$ cat config.mk
export PLATFORM = asap7
export DESIGN_NAME = donut_frame_sequencer
export DESIGN_NICKNAME = d
export VERILOG_FILES = /design/src/rtl/donut_frame_sequencer.sv
export SDC_FILE = /design/constraint.sdc
export NUM_CORES = 1
export LEC_CHECK = 0
export ABC_CLOCK_PERIOD_IN_PS = 440
export BUFFER_PORTS_ARGS = -buffer_cell BUFx2_ASAP7_75t_R
export CORE_MARGIN = 3
export CORE_UTILIZATION = 50
export CORNER = TC
export CTS_BUF_LIST = BUFx4_ASAP7_75t_R BUFx8_ASAP7_75t_R
export DETAILED_ROUTE_END_ITERATION = 7
export PLACE_DENSITY_LB_ADDON = 0.15
export SLEW_MARGIN = 20
export SYNTH_ARGS = -nofsm -noshare
export SYNTH_HDL_FRONTEND = slang
export SYNTH_SLANG_ARGS = --single-unit
$ cat constraint.sdc
# times in ps, capacitances in fF
create_clock -name clk_i -period 440 [get_ports clk_i]
set_input_delay 22 -clock clk_i [delete_from_list [all_inputs] [get_ports clk_i]]
set_output_delay 22 -clock clk_i [all_outputs]
set_load 10 [all_outputs]
$ cat src/rtl/donut_frame_sequencer.sv
// Read-side sequencer for the animation ROM: walks frames, absorbs the ROM's
// one-cycle read latency in a 2-entry FIFO and streams pixels out valid/ready.
module donut_frame_sequencer #(
  parameter int unsigned FRAME_PIXELS = 281600,
  parameter int unsigned NUM_FRAMES   = 60,
  parameter int unsigned HOLD_FRAMES  = 1,
  parameter int unsigned ADDR_W       = 32
) (
  input  logic              clk_i,
  input  logic              rst_i,
  input  logic              play_i,
  input  logic              step_i,
  output logic              rom_cen_o,
  output logic [ADDR_W-1:0] rom_addr_o,
  input  logic [3:0]        rom_data_i,
  output logic [3:0]        pix_data_o,
  output logic              pix_valid_o,
  input  logic              pix_ready_i,
  output logic              pix_sof_o,
  output logic [5:0]        frame_idx_o,
  output logic              busy_o
);

  localparam int unsigned PIX_W  = (FRAME_PIXELS > 1) ? $clog2(FRAME_PIXELS) : 1;
  localparam int unsigned HOLD_W = (HOLD_FRAMES > 1) ? $clog2(HOLD_FRAMES) : 1;

  localparam logic [0:0] IDLE   = 1'b0;
  localparam logic [0:0] STREAM = 1'b1;

  localparam logic [PIX_W-1:0]  PIX_LAST     = PIX_W'(FRAME_PIXELS - 1);
  localparam logic [HOLD_W-1:0] HOLD_LAST    = HOLD_W'(HOLD_FRAMES - 1);
  localparam logic [5:0]        FRAME_LAST   = 6'(NUM_FRAMES - 1);
  localparam logic [ADDR_W-1:0] FRAME_STRIDE = ADDR_W'(FRAME_PIXELS);

  logic [0:0]        state;
  logic              step_flag;
  logic [PIX_W-1:0]  pix_idx;
  logic [HOLD_W-1:0] hold_cnt;
  logic [ADDR_W-1:0] frame_base;
  logic [5:0]        frame_idx;
  logic              inflight;
  logic              inflight_sof;

  logic [3:0] fifo_data [2];
  logic [1:0] fifo_sof;
  logic       rd_ptr;
  logic       wr_ptr;
  logic [1:0] count;

  logic       pop;
  logic       issue;
  logic       frame_end;
  logic [2:0] occupancy;

  assign pix_valid_o = (count != 2'd0);
  assign pop         = pix_valid_o & pix_ready_i;
  assign occupancy   = {1'b0, count} + {2'b0, inflight};
  // A pop this cycle frees a slot, so it may be reused by this cycle's issue.
  assign issue       = (state == STREAM) && (occupancy < (3'd2 + {2'b0, pop}));
  assign frame_end   = issue && (pix_idx == PIX_LAST);

  assign rom_cen_o   = issue;
  assign rom_addr_o  = frame_base + ADDR_W'(pix_idx);
  assign pix_data_o  = pix_valid_o ? fifo_data[rd_ptr] : 4'h0;
  assign pix_sof_o   = pix_valid_o & fifo_sof[rd_ptr];
  assign frame_idx_o = frame_idx;
  assign busy_o      = (state != IDLE) | inflight | pix_valid_o;

  always_ff @(posedge clk_i) begin
    if (rst_i) begin
      state        <= IDLE;
      step_flag    <= 1'b0;
      pix_idx      <= '0;
      hold_cnt     <= '0;
      frame_base   <= '0;
      frame_idx    <= '0;
      inflight     <= 1'b0;
      inflight_sof <= 1'b0;
      rd_ptr       <= 1'b0;
      wr_ptr       <= 1'b0;
      count        <= '0;
    end else begin
      case (state)
        IDLE: begin
          if (play_i || step_i) begin
            state     <= STREAM;
            step_flag <= ~play_i;
          end
        end
        STREAM: begin
          if (frame_end) begin
            pix_idx <= '0;
            if (hold_cnt == HOLD_LAST) begin
              hold_cnt <= '0;
              if (frame_idx == FRAME_LAST) begin
                frame_idx  <= '0;
                frame_base <= '0;
              end else begin
                frame_idx  <= frame_idx + 6'd1;
                frame_base <= frame_base + FRAME_STRIDE;
              end
            end else begin
              hold_cnt <= hold_cnt + HOLD_W'(1);
            end
            if (step_flag || !play_i) begin
              step_flag <= 1'b0;
              state     <= IDLE;
            end
          end else if (issue) begin
            pix_idx <= pix_idx + PIX_W'(1);
          end
        end
        default: state <= IDLE;
      endcase

      inflight     <= issue;
      inflight_sof <= issue && (pix_idx == '0);
      if (inflight) wr_ptr <= ~wr_ptr;
      if (pop)      rd_ptr <= ~rd_ptr;
      count <= count + {1'b0, inflight} - {1'b0, pop};
    end
  end

  // Storage needs no reset: the head is masked until the count says it is valid.
  always_ff @(posedge clk_i) begin
    if (!rst_i && inflight) begin
      fifo_data[wr_ptr] <= rom_data_i;
      fifo_sof[wr_ptr]  <= inflight_sof;
    end
  end

endmodule

==> results of run 1 <==
## worst reg2reg max path, delay by kind of cell, from the launching register on
family | cells | stage delay, ps
AOI/OAI and AO/OA | 2 | 143
DFF | 1 | 71
and+or+nand+nor | 4 | 157
## cells in the mapped netlist, drive strengths merged, types with 11 or more instances
| library cell | n | share of area (%) |
|---|---|---|
| AND3 | 30 | 4.4 |
| NOR2 | 17 | 2.4 |
| OR3 | 31 | 4.5 |
| XNOR2 | 33 | 8.7 |
| OA21 | 11 | 1.8 |
| INV | 44 | 3.2 |
| AND2 | 30 | 4.3 |
| XOR2 | 14 | 3.7 |
| OR2 | 15 | 2.1 |
| OA211 | 12 | 2.3 |
| OR4 | 16 | 2.7 |
| AO21 | 16 | 2.3 |
| BUF | 43 | 6.5 |
| DFFHQN | 66 | 32 |
| NAND2 | 35 | 5.0 |
| OAI21 | 21 | 4.0 |
## repair_timing
item / in CTS / in global routing
setup endpoints to repair: 7 / 1
hold buffers: 14 / 0
cloned: 0 / 0
setup buffers: 0 / 0
gates resized for setup: 3 / 1
hold endpoints to repair: 13 / 0
## layer usage
layer  routed length [um]  vias up  GRT usage (%)
M4                    106       35           2.16
M7                      0        -              0
M2                    508     2242           11.2
M1                      -     1698              -
M5                     47        0           1.62
M6                      0        0              0
M3                    532      166           8.97
## placed cells by master (no fill, tap or decap), drive strengths merged, types with 16 or more instances in the layout
| master | n |
|---|---|
| AND2 | 30 |
| AND3 | 30 |
| AO21 | 16 |
| BUF | 89 |
| DFFHQN | 66 |
| INV | 47 |
| NAND2 | 35 |
| NOR2 | 17 |
| OAI21 | 21 |
| OR3 | 31 |
| OR4 | 16 |
| XNOR2 | 33 |
## state kept, by name, summed over array words and instances (netlist names), named ones only
| register | flops |
|---|---|
| state | 1 |
| inflight_sof | 1 |
| count | 2 |
| fifo_data | 8 |
| inflight | 1 |
| frame_idx_o | 6 |
| frame_base | 22 |
| wr_ptr | 1 |
| pix_idx | 19 |
| step_flag | 1 |
| rd_ptr | 1 |
| fifo_sof | 2 |
## kinds of logic after synthesis
kind of cell	after synthesis	synth area share, %
xor+xnor	47	12.3
simple gates	190	28.4
compound gates	87	17.4
fa+ha+maj	3	0.645
buf+inv	87	9.69
flops	66	31.5
## per-stage QoR
step / total power, mW / hold slack (ps)
after floorplan: 0.247 / 30.2
after global placement: 0.252 / 47.6
after detailed placement: 0.253 / 48.1
after CTS: 0.369 / 11.6
after global routing: 0.378 / 11.2
final: 0.367 / 14.6
## report_power, final
group / internal [mW] / leakage (nW) / switching (mW)
sequential: 0.193 / 14.7 / 0.00897
clock: 0.0578 / 1.82 / 0.0612
combinational: 0.0228 / 49.7 / 0.0230
total: 0.273 / 66.3 / 0.0932
## final cells by class
cell class                      instances  area, um2
Fill cell                             670       52.3
Multi-Input combinational cell        327       35.9
Sequential cell                        66       19.3
Timing Repair Buffer                   76       5.66
Tap cell                               80       2.33
Inverter                               44       1.92
Clock buffer                           13       1.40
Clock inverter                          3      0.175
## path summary, 6_finish.rpt
check	start	endpoint	cells after the start
worst max-delay path	pix_idx[16]	rom_addr_o[30]	7
worst min-delay path	step_i	step_flag	4
worst max register to register	pix_idx[2]	frame_base[25]	6
worst min register to register	frame_idx_o[5]	frame_idx_o[5]	1
==> impl_metrics.tcl, run 1 <==
set metrics [dict create \
    post-dp-hpwl_um 898 \
    setup_slack_ps 12.7 \
    routabilityCongestion 0.533 \
    synth_seq_area_share_pct 31.5 \
    timing.critical_path.cells "XOR2x2 > AND4x1 > AND2x2 > AO21x2 > AND3x1 > XNOR2x2 > BUFx2" \
    setup-tns-final_ps 0 \
    cts.clk_slew.worst_paths_ps 20 \
    grt_pass1_vias 3694 \
    die_area_um2 291 \
    timing_max_transition_violations_final 0 \
    max_slew_margin_pct 50.3 \
    vias 4141 \
    worst_voltage_drop_across_the_vdd_grid_mv 2.86 \
    outcome "finished, final reports clean" \
    worst-path-buf-inv 1 \
    cts-buffers-inserted 9 \
    clock-skew-final_ps 4.57 \
    ys.warnings.count 1 \
    cpMaxStageDelayCell "DFFHQNx2" \
    core_util_final_pct 56.1 \
    design_area_um2 66.7 \
    chipHeight_um 17.1 \
    power.density_cell_area_nw_per_um2 5500 \
    placementRows 40 \
    worstPathArrival_ps 405 \
    worst_path_largest_cell_delay_ps 88 \
    drt-wirelength-per-cell_um 1.96 \
    cts.sinks 66 \
    ctsRootBufferMaster "BUFx4" \
    antenna_cells_inserted 0 \
    tritoncts "built" \
    grt_max_degree 24 \
    first_pass_iters 4 \
    area.growth.synth_to_final_pct 9.22 \
    synth_area_um2 61.1 \
    grt_setup_unrepaired "no" \
    placedCellCount 579 \
    instances_no_fill 609 \
    synth_area_per_cell_um2 0.127 \
    overall_global_routing_usage_pct 4.91 \
    layout-drive-gt1-share_pct 43.7 \
    critical_path_class "reg -> out" \
    synth-async-reset-ratio_pct 0 \
    slew_worst_pin_ps 159 \
    floorplan.initialDensity_pct 51.3 \
    post_synth_num_cell_types 40 \
    achievable-frequency_mhz 2340 \
    finalHoldViolations 0 \
    wire_length_of_the_first_global_routing_pass_um 1840 \
    yosys_register_bits 66 \
    final.period_utilization_pct 97.1 \
    rrSetupSlack_ps 62 \
    synth.net_count 489 \
    dr.first_iter.drc_count 84 \
    synthCells 480 \
    place_area_um2 64.0 \
    final_period_minus_worst_setup_slack_ps 427 \
    critical_path_peak_fanout 11 \
    place.port_buffers 54 \
    critPathRequiredTime_ps 418 \
    fp.coreArea_um2 119 \
    horizontal_extent_of_the_die_um 17.1 \
    routed_via_density 6.80 \
    crit_family "simple AND/OR/NAND/NOR gates" \
    setup_viol_count_final 0 \
    htreeDepth 3 \
    post-place-ws_ps 53.7 \
    drv.max_cap_violation_count 0 \
    power.leakage_nw 66.3 \
    ant_nets 0 \
    endpoint_kind "output pin" \
    clk_latency_ps 63 \
    grt-ovfl-total 0 \
    boundaryPins 55 \
    max-clock-path-buffers 2 \
    final_net_count 533 \
    min-delay-path-class "in -> reg" \
    critical_path.startpoint_type "flop" \
    dominantRegCellSynth "DFFHQNx1" \
    drcViolationCount 0 \
    postRouteWirelength_um 1190 \
]
(Power assumes the default switching activity.)
==> run 2: changes to the inputs <==
- CELL_PAD_IN_SITES_DETAIL_PLACEMENT: not set -> 1
- CELL_PAD_IN_SITES_GLOBAL_PLACEMENT: not set -> 2
- CORE_UTILIZATION: 50 -> 40
- PLACE_DENSITY: not set -> 0.81
- PLACE_DENSITY_LB_ADDON: 0.15 -> not set
==> run 2 against run 1 <==
  * Hold slack worse by 4.2 ps
  * Global-route usage shrank 0.29 points
  * Utilization fell by 9.9 points
  * Routed wire length is 7.8% higher
  * Clock skew about the same
  * Design area grew 1.2%
  * Register-to-register slack better by 4 ps
  * Sequential power hardly changed
  * Count of clock-buffer cells in the layout shrank 3
  * Critical path depth stayed put
  * Non-clock buffer count rose by 6
  * First-iteration DRC count grew 35%
  * Critical path type unchanged
  * Largest cell class unchanged
  * Largest power group unchanged
==> impl_metrics.tcl, run 2 (synthesis results as in run 1) <==
set metrics [dict create \
    registers.top_by_ff_count "frame_base" \
    routed_via_density 6.70 \
    critPathRequiredTime_ps 418 \
    drcViolationCount 0 \
    setup_slack_ps 12.8 \
    boundaryPins 55 \
    die_area_um2 337 \
    cts-buffers-inserted 9 \
    critical_path_class "reg -> out" \
    slew_worst_pin_ps 149 \
    power.density_cell_area_nw_per_um2 5480 \
    worst_voltage_drop_across_the_vdd_grid_mv 1.57 \
    place.port_buffers 54 \
    clock-skew-final_ps 4.60 \
    tritoncts "built" \
    dr.first_iter.drc_count 113 \
    drt-wirelength-per-cell_um 2.07 \
    post-dp-hpwl_um 997 \
    largest_registers "frame_base (22), pix_idx (19), fifo_data (8)" \
    postRouteWirelength_um 1290 \
    floorplan.initialDensity_pct 41.7 \
    ant_nets 0 \
    final_net_count 539 \
    htreeDepth 3 \
    grt-ovfl-total 0 \
    worstPathArrival_ps 405 \
    layout-drive-gt1-share_pct 44.7 \
    max-clock-path-buffers 2 \
    totalPowerFinal_mw 0.370 \
    placementRows 44 \
    final.hold.worst_slack_ps 10.4 \
    timing.critical_path.cells "XOR2x2 > AND4x1 > AND2x2 > AO21x2 > AND3x1 > XNOR2x2 > BUFx2" \
    place_area_um2 64.5 \
    largest_register_ff_count 22 \
    grt_setup_unrepaired "yes" \
    timing_max_transition_violations_final 0 \
    fp.coreArea_um2 146 \
    post-place-ws_ps 52.2 \
    setup_viol_count_final 0 \
    achievable-frequency_mhz 2340 \
    final.period_utilization_pct 97.1 \
    cts.sinks 66 \
    first_pass_iters 4 \
    horizontal_extent_of_the_die_um 18.4 \
    worst_path_largest_cell_delay_ps 81 \
    final_period_minus_worst_setup_slack_ps 427 \
    cpMaxStageDelayCell "DFFHQNx1" \
    endpoint_kind "output pin" \
    routabilityCongestion 0.542 \
    wire_length_of_the_first_global_routing_pass_um 2050 \
    finalHoldViolations 0 \
    critical_path.startpoint_type "flop" \
    grt_pass1_vias 4032 \
    max_slew_margin_pct 53.3 \
    grt_max_degree 23 \
    antenna_cells_inserted 0 \
    drv.max_cap_violation_count 0 \
    power.leakage_nw 67.6 \
    clk_latency_ps 64 \
    design_area_um2 67.5 \
    layout.cells.most_common "BUFx2" \
    outcome "finished, final reports clean" \
    area.growth.synth_to_final_pct 10.5 \
    critical_path_peak_fanout 10 \
    vias 4177 \
    mostFrequentLayoutCells "BUFx2, DFFHQNx1, INVx1" \
    min-delay-path-class "in -> reg" \
    overall_global_routing_usage_pct 4.61 \
    chipHeight_um 18.4 \
    setup-tns-final_ps 0 \
    cts.clk_slew.worst_paths_ps 25 \
    ctsRootBufferMaster "BUFx4" \
]
==> run 2: changes by cell type in the layout (fill, tap and decap cells not counted) <==
cell / previous run / this run
BUFx3: 8 / 14
BUFx4: 12 / 9
DFFHQNx1: 63 / 61
DFFHQNx2: 3 / 5
INVx2: 3 / 1
INVx3: 0 / 1
INVx4: 0 / 3
INVx5: 0 / 1
==> run 2: worst paths after layout <==
path                   from         endpoint  slack [ps]  cells after the start
max             pix_idx[18]   rom_addr_o[30]          13                      7
min           rom_data_i[1]  fifo_data[0][1]          10                      4
max reg2reg     pix_idx[18]   frame_base[31]          66                      7
min reg2reg  frame_idx_o[5]   frame_idx_o[5]          57                      1
==> run 2: metal layers <==
metal | vias to the layer above | GRT usage [%] | routed length, um | share of wire (%)
M1 | 1710 | - | - | -
M2 | 2262 | 10.7 | 568 | 44
M3 | 169 | 8.62 | 588 | 46
M4 | 36 | 1.90 | 96 | 7.5
M5 | 0 | 1.19 | 33 | 2.6
M6 | 0 | 0 | 0 | 0
M7 | - | 0 | 0 | 0
==> run 2: timing repair <==
item | CTS | global route
hold buffers | 14 | 0
resized for setup | 2 | 4
setup endpoints to repair | 7 | 3
endpoints found under the hold margin | 14 | 0
setup buffers | 0 | 3
==> run 2: critical path: cells and delay by family, from the launching register on <==
| family | cells | cell delay (ps) |
|---|---|---|
| AND/OR/NAND/NOR | 3 | 92 |
| XOR/XNOR | 2 | 90 |
| flip-flops | 1 | 81 |
| AO/OA/AOI/OAI | 1 | 37 |
| buffers and inverters | 1 | 35 |
==> run 2: area by class of cell <==
cell class | instances | area, um2
clock buffer | 10 | 1.09
sequential | 66 | 19.3
tap | 88 | 2.57
fill | 993 | 78.8
multi-input combinational | 327 | 35.9
inverter | 44 | 1.92
timing repair buffer | 82 | 6.18
clock inverter | 6 | 0.496
==> run 2: metrics by stage <==
step           utilization, %  instances
2_1_floorplan               -        480
3_3_place_gp             44.1        590
3_5_place_dp             44.1        590
4_1_cts                  45.9        620
5_1_grt                  46.1        623
6_report                 46.1        623
==> run 2: report_power, final <==
group          switching, mW  internal, mW  total, mW
Clock                 0.0719        0.0504      0.122
Sequential           0.00904         0.192      0.202
Combinational         0.0229        0.0230     0.0459
Total                  0.104         0.266      0.370
==> run 3: changes to the inputs <==
--- a/config.mk
+++ b/config.mk
@@ -10,5 +10,5 @@
 export CELL_PAD_IN_SITES_DETAIL_PLACEMENT = 1
 export CELL_PAD_IN_SITES_GLOBAL_PLACEMENT = 2
-export CORE_MARGIN = 3
+export CORE_MARGIN = 1
 export CORE_UTILIZATION = 40
 export CORNER = TC
==> constraint.sdc (replaced) <==
# times in ps, capacitances in fF
create_clock -name clk_i -period 440 [get_ports clk_i]
set_input_delay 0 -clock clk_i [delete_from_list [all_inputs] [get_ports clk_i]]
set_output_delay 0 -clock clk_i [all_outputs]
set_load 10 [all_outputs]
==> run 3 against run 2 <==
  * Worst setup slack better by 8.2 ps
  * First-iteration DRC count decreased by 21%
  * Final cell count up 2.7%
  * Routed wire length decreased by 7.6%
  * Sequential cell count is the same
  * Critical path type unchanged
  * Critical endpoint unchanged
==> impl_metrics.tcl, run 3 (synthesis results as in run 1) <==
set metrics [dict create \
    setup_slack_ps 21.0 \
    grt-ovfl-total 0 \
    final_net_count 554 \
    post-place-ws_ps 51.7 \
    layout.cells.most_common "BUFx2" \
    cts.repair_timing.setup_buffer_count 0 \
    registers.top_by_ff_count "frame_base" \
    max_slew_margin_pct 50.2 \
    clock-skew-final_ps 3.82 \
    critical_path_class "reg -> out" \
    ctsRootBufferMaster "BUFx4" \
    critPathRequiredTime_ps 440 \
    cts.sinks 66 \
    final_period_minus_worst_setup_slack_ps 419 \
    wire_length_of_the_first_global_routing_pass_um 1940 \
    timing_max_transition_violations_final 0 \
    multi_input_area_um2 35.9 \
    rrSetupSlack_ps 52 \
    max-clock-path-buffers 2 \
    finalHoldViolations 0 \
    final.period_utilization_pct 95.2 \
    tritoncts "built" \
    drv.max_cap_violation_count 0 \
    largest_register_ff_count 22 \
    final.hold.worst_slack_ps 8.72 \
    routabilityCongestion 0.529 \
    power.density_cell_area_nw_per_um2 5490 \
    ant_nets 0 \
    slew_worst_pin_ps 159 \
    layout-drive-gt1-share_pct 45.5 \
    min-delay-path-class "in -> reg" \
    antenna_cells_inserted 0 \
    worst_voltage_drop_across_the_vdd_grid_mv 1.84 \
    boundaryPins 55 \
    outcome "finished, final reports clean" \
    cts.clk_slew.worst_paths_ps 22 \
    clk_latency_ps 63 \
    grt_max_degree 24 \
    horizontal_extent_of_the_die_um 14.4 \
    routed_via_density 6.73 \
    reg2reg_depth 7 \
    achievable-frequency_mhz 2390 \
    power.leakage_nw 69.0 \
    worstPathArrival_ps 419 \
    drt-wirelength-per-cell_um 1.86 \
    post-dp-hpwl_um 895 \
    grt_pass1_vias 4201 \
    fp.coreArea_um2 150 \
    instances_no_fill 640 \
    endpoint_kind "output pin" \
    area.growth.synth_to_final_pct 12.5 \
    critical_path.startpoint_type "flop" \
    vias 4305 \
    mostFrequentLayoutCells "BUFx2, DFFHQNx1, INVx1" \
    dr.first_iter.drc_count 89 \
    htreeDepth 3 \
    placedCellCount 597 \
    largest_registers "frame_base (22), pix_idx (19), fifo_data (8)" \
    first_pass_iters 4 \
    final.fill_count 1015 \
    cell_count_of_the_worst_hold_path 5 \
    setup_viol_count_final 0 \
    overall_global_routing_usage_pct 7.27 \
    floorplan.initialDensity_pct 40.8 \
    place.port_buffers 54 \
    placementRows 45 \
    cts-buffers-inserted 9 \
    chipHeight_um 14.4 \
    combined_flip_flop_and_latch_cell_area_um2 19.3 \
    die_area_um2 206 \
    critical_path_peak_fanout 10 \
    setup-tns-final_ps 0 \
    postRouteWirelength_um 1190 \
    drcViolationCount 0 \
    grt_setup_unrepaired "no" \
]
==> run 3: cell count changes in the layout (fill, tap and decap cells not counted), sizes merged <==
cell,delta
BUF,+17
INV,-2
==> run 3: area by class of cell <==
type | instances | area share (%)
Inverter | 44 | 2.80
Clock buffer | 12 | 1.99
Multi-Input combinational cell | 327 | 52.3
Timing Repair Buffer | 97 | 10.6
Sequential cell | 66 | 28.0
Clock inverter | 4 | 0.446
Tap cell | 90 | 3.82
==> run 3: what timing repair did <==
item                       4_1_cts  5_1_grt
hold endpoints to repair        15        0
gates resized for setup          2        0
setup endpoints to repair        2        0
hold buffers                    27        0
==> run 3: routing by layer <==
layer / GRT usage (%) / routed length (um) / vias to the layer above / share of wire, %
M1: - / - / 1740 / -
M2: 15.8 / 497 / 2370 / 42
M3: 14.9 / 593 / 147 / 50
M4: 1.71 / 56 / 48 / 4.7
M5: 2.92 / 40 / 0 / 3.4
M6: 0 / 0 / 0 / 0
M7: 0 / 0 / - / 0
==> run 3: final timing paths <==
kind,start,to
hold reg to reg,frame_idx_o[5],frame_idx_o[5]
setup reg to reg,frame_base[15],frame_base[23]
setup / recovery,pix_idx[16],rom_addr_o[30]
hold / removal,pix_ready_i,rd_ptr
==> run 3: metrics by stage <==
step                util (%)  power [mW]  instance area, um2
detailed placement      43.5       0.253                65.0
floorplan                  -       0.247                61.1
global route            45.9       0.388                68.7
CTS                     45.9       0.379                68.7
finish                  45.9       0.377                68.7
global placement        43.5       0.252                65.0
==> run 3: power breakdown <==
group | internal [mW] | switching, mW
Clock | 0.0593 | 0.0666
Sequential | 0.193 | 0.00905
Combinational | 0.0258 | 0.0240
Total | 0.278 | 0.0997
==> run 3: critical path, cell delays in order, from the launching register on <==
cell and delay, ps:
DFFHQNx2 83, BUFx3 34, XOR2x2 36, AND4x1 33, AND2x2 21, AO21x2 36, AND3x1 37, XNOR2x2 37
BUFx2 35
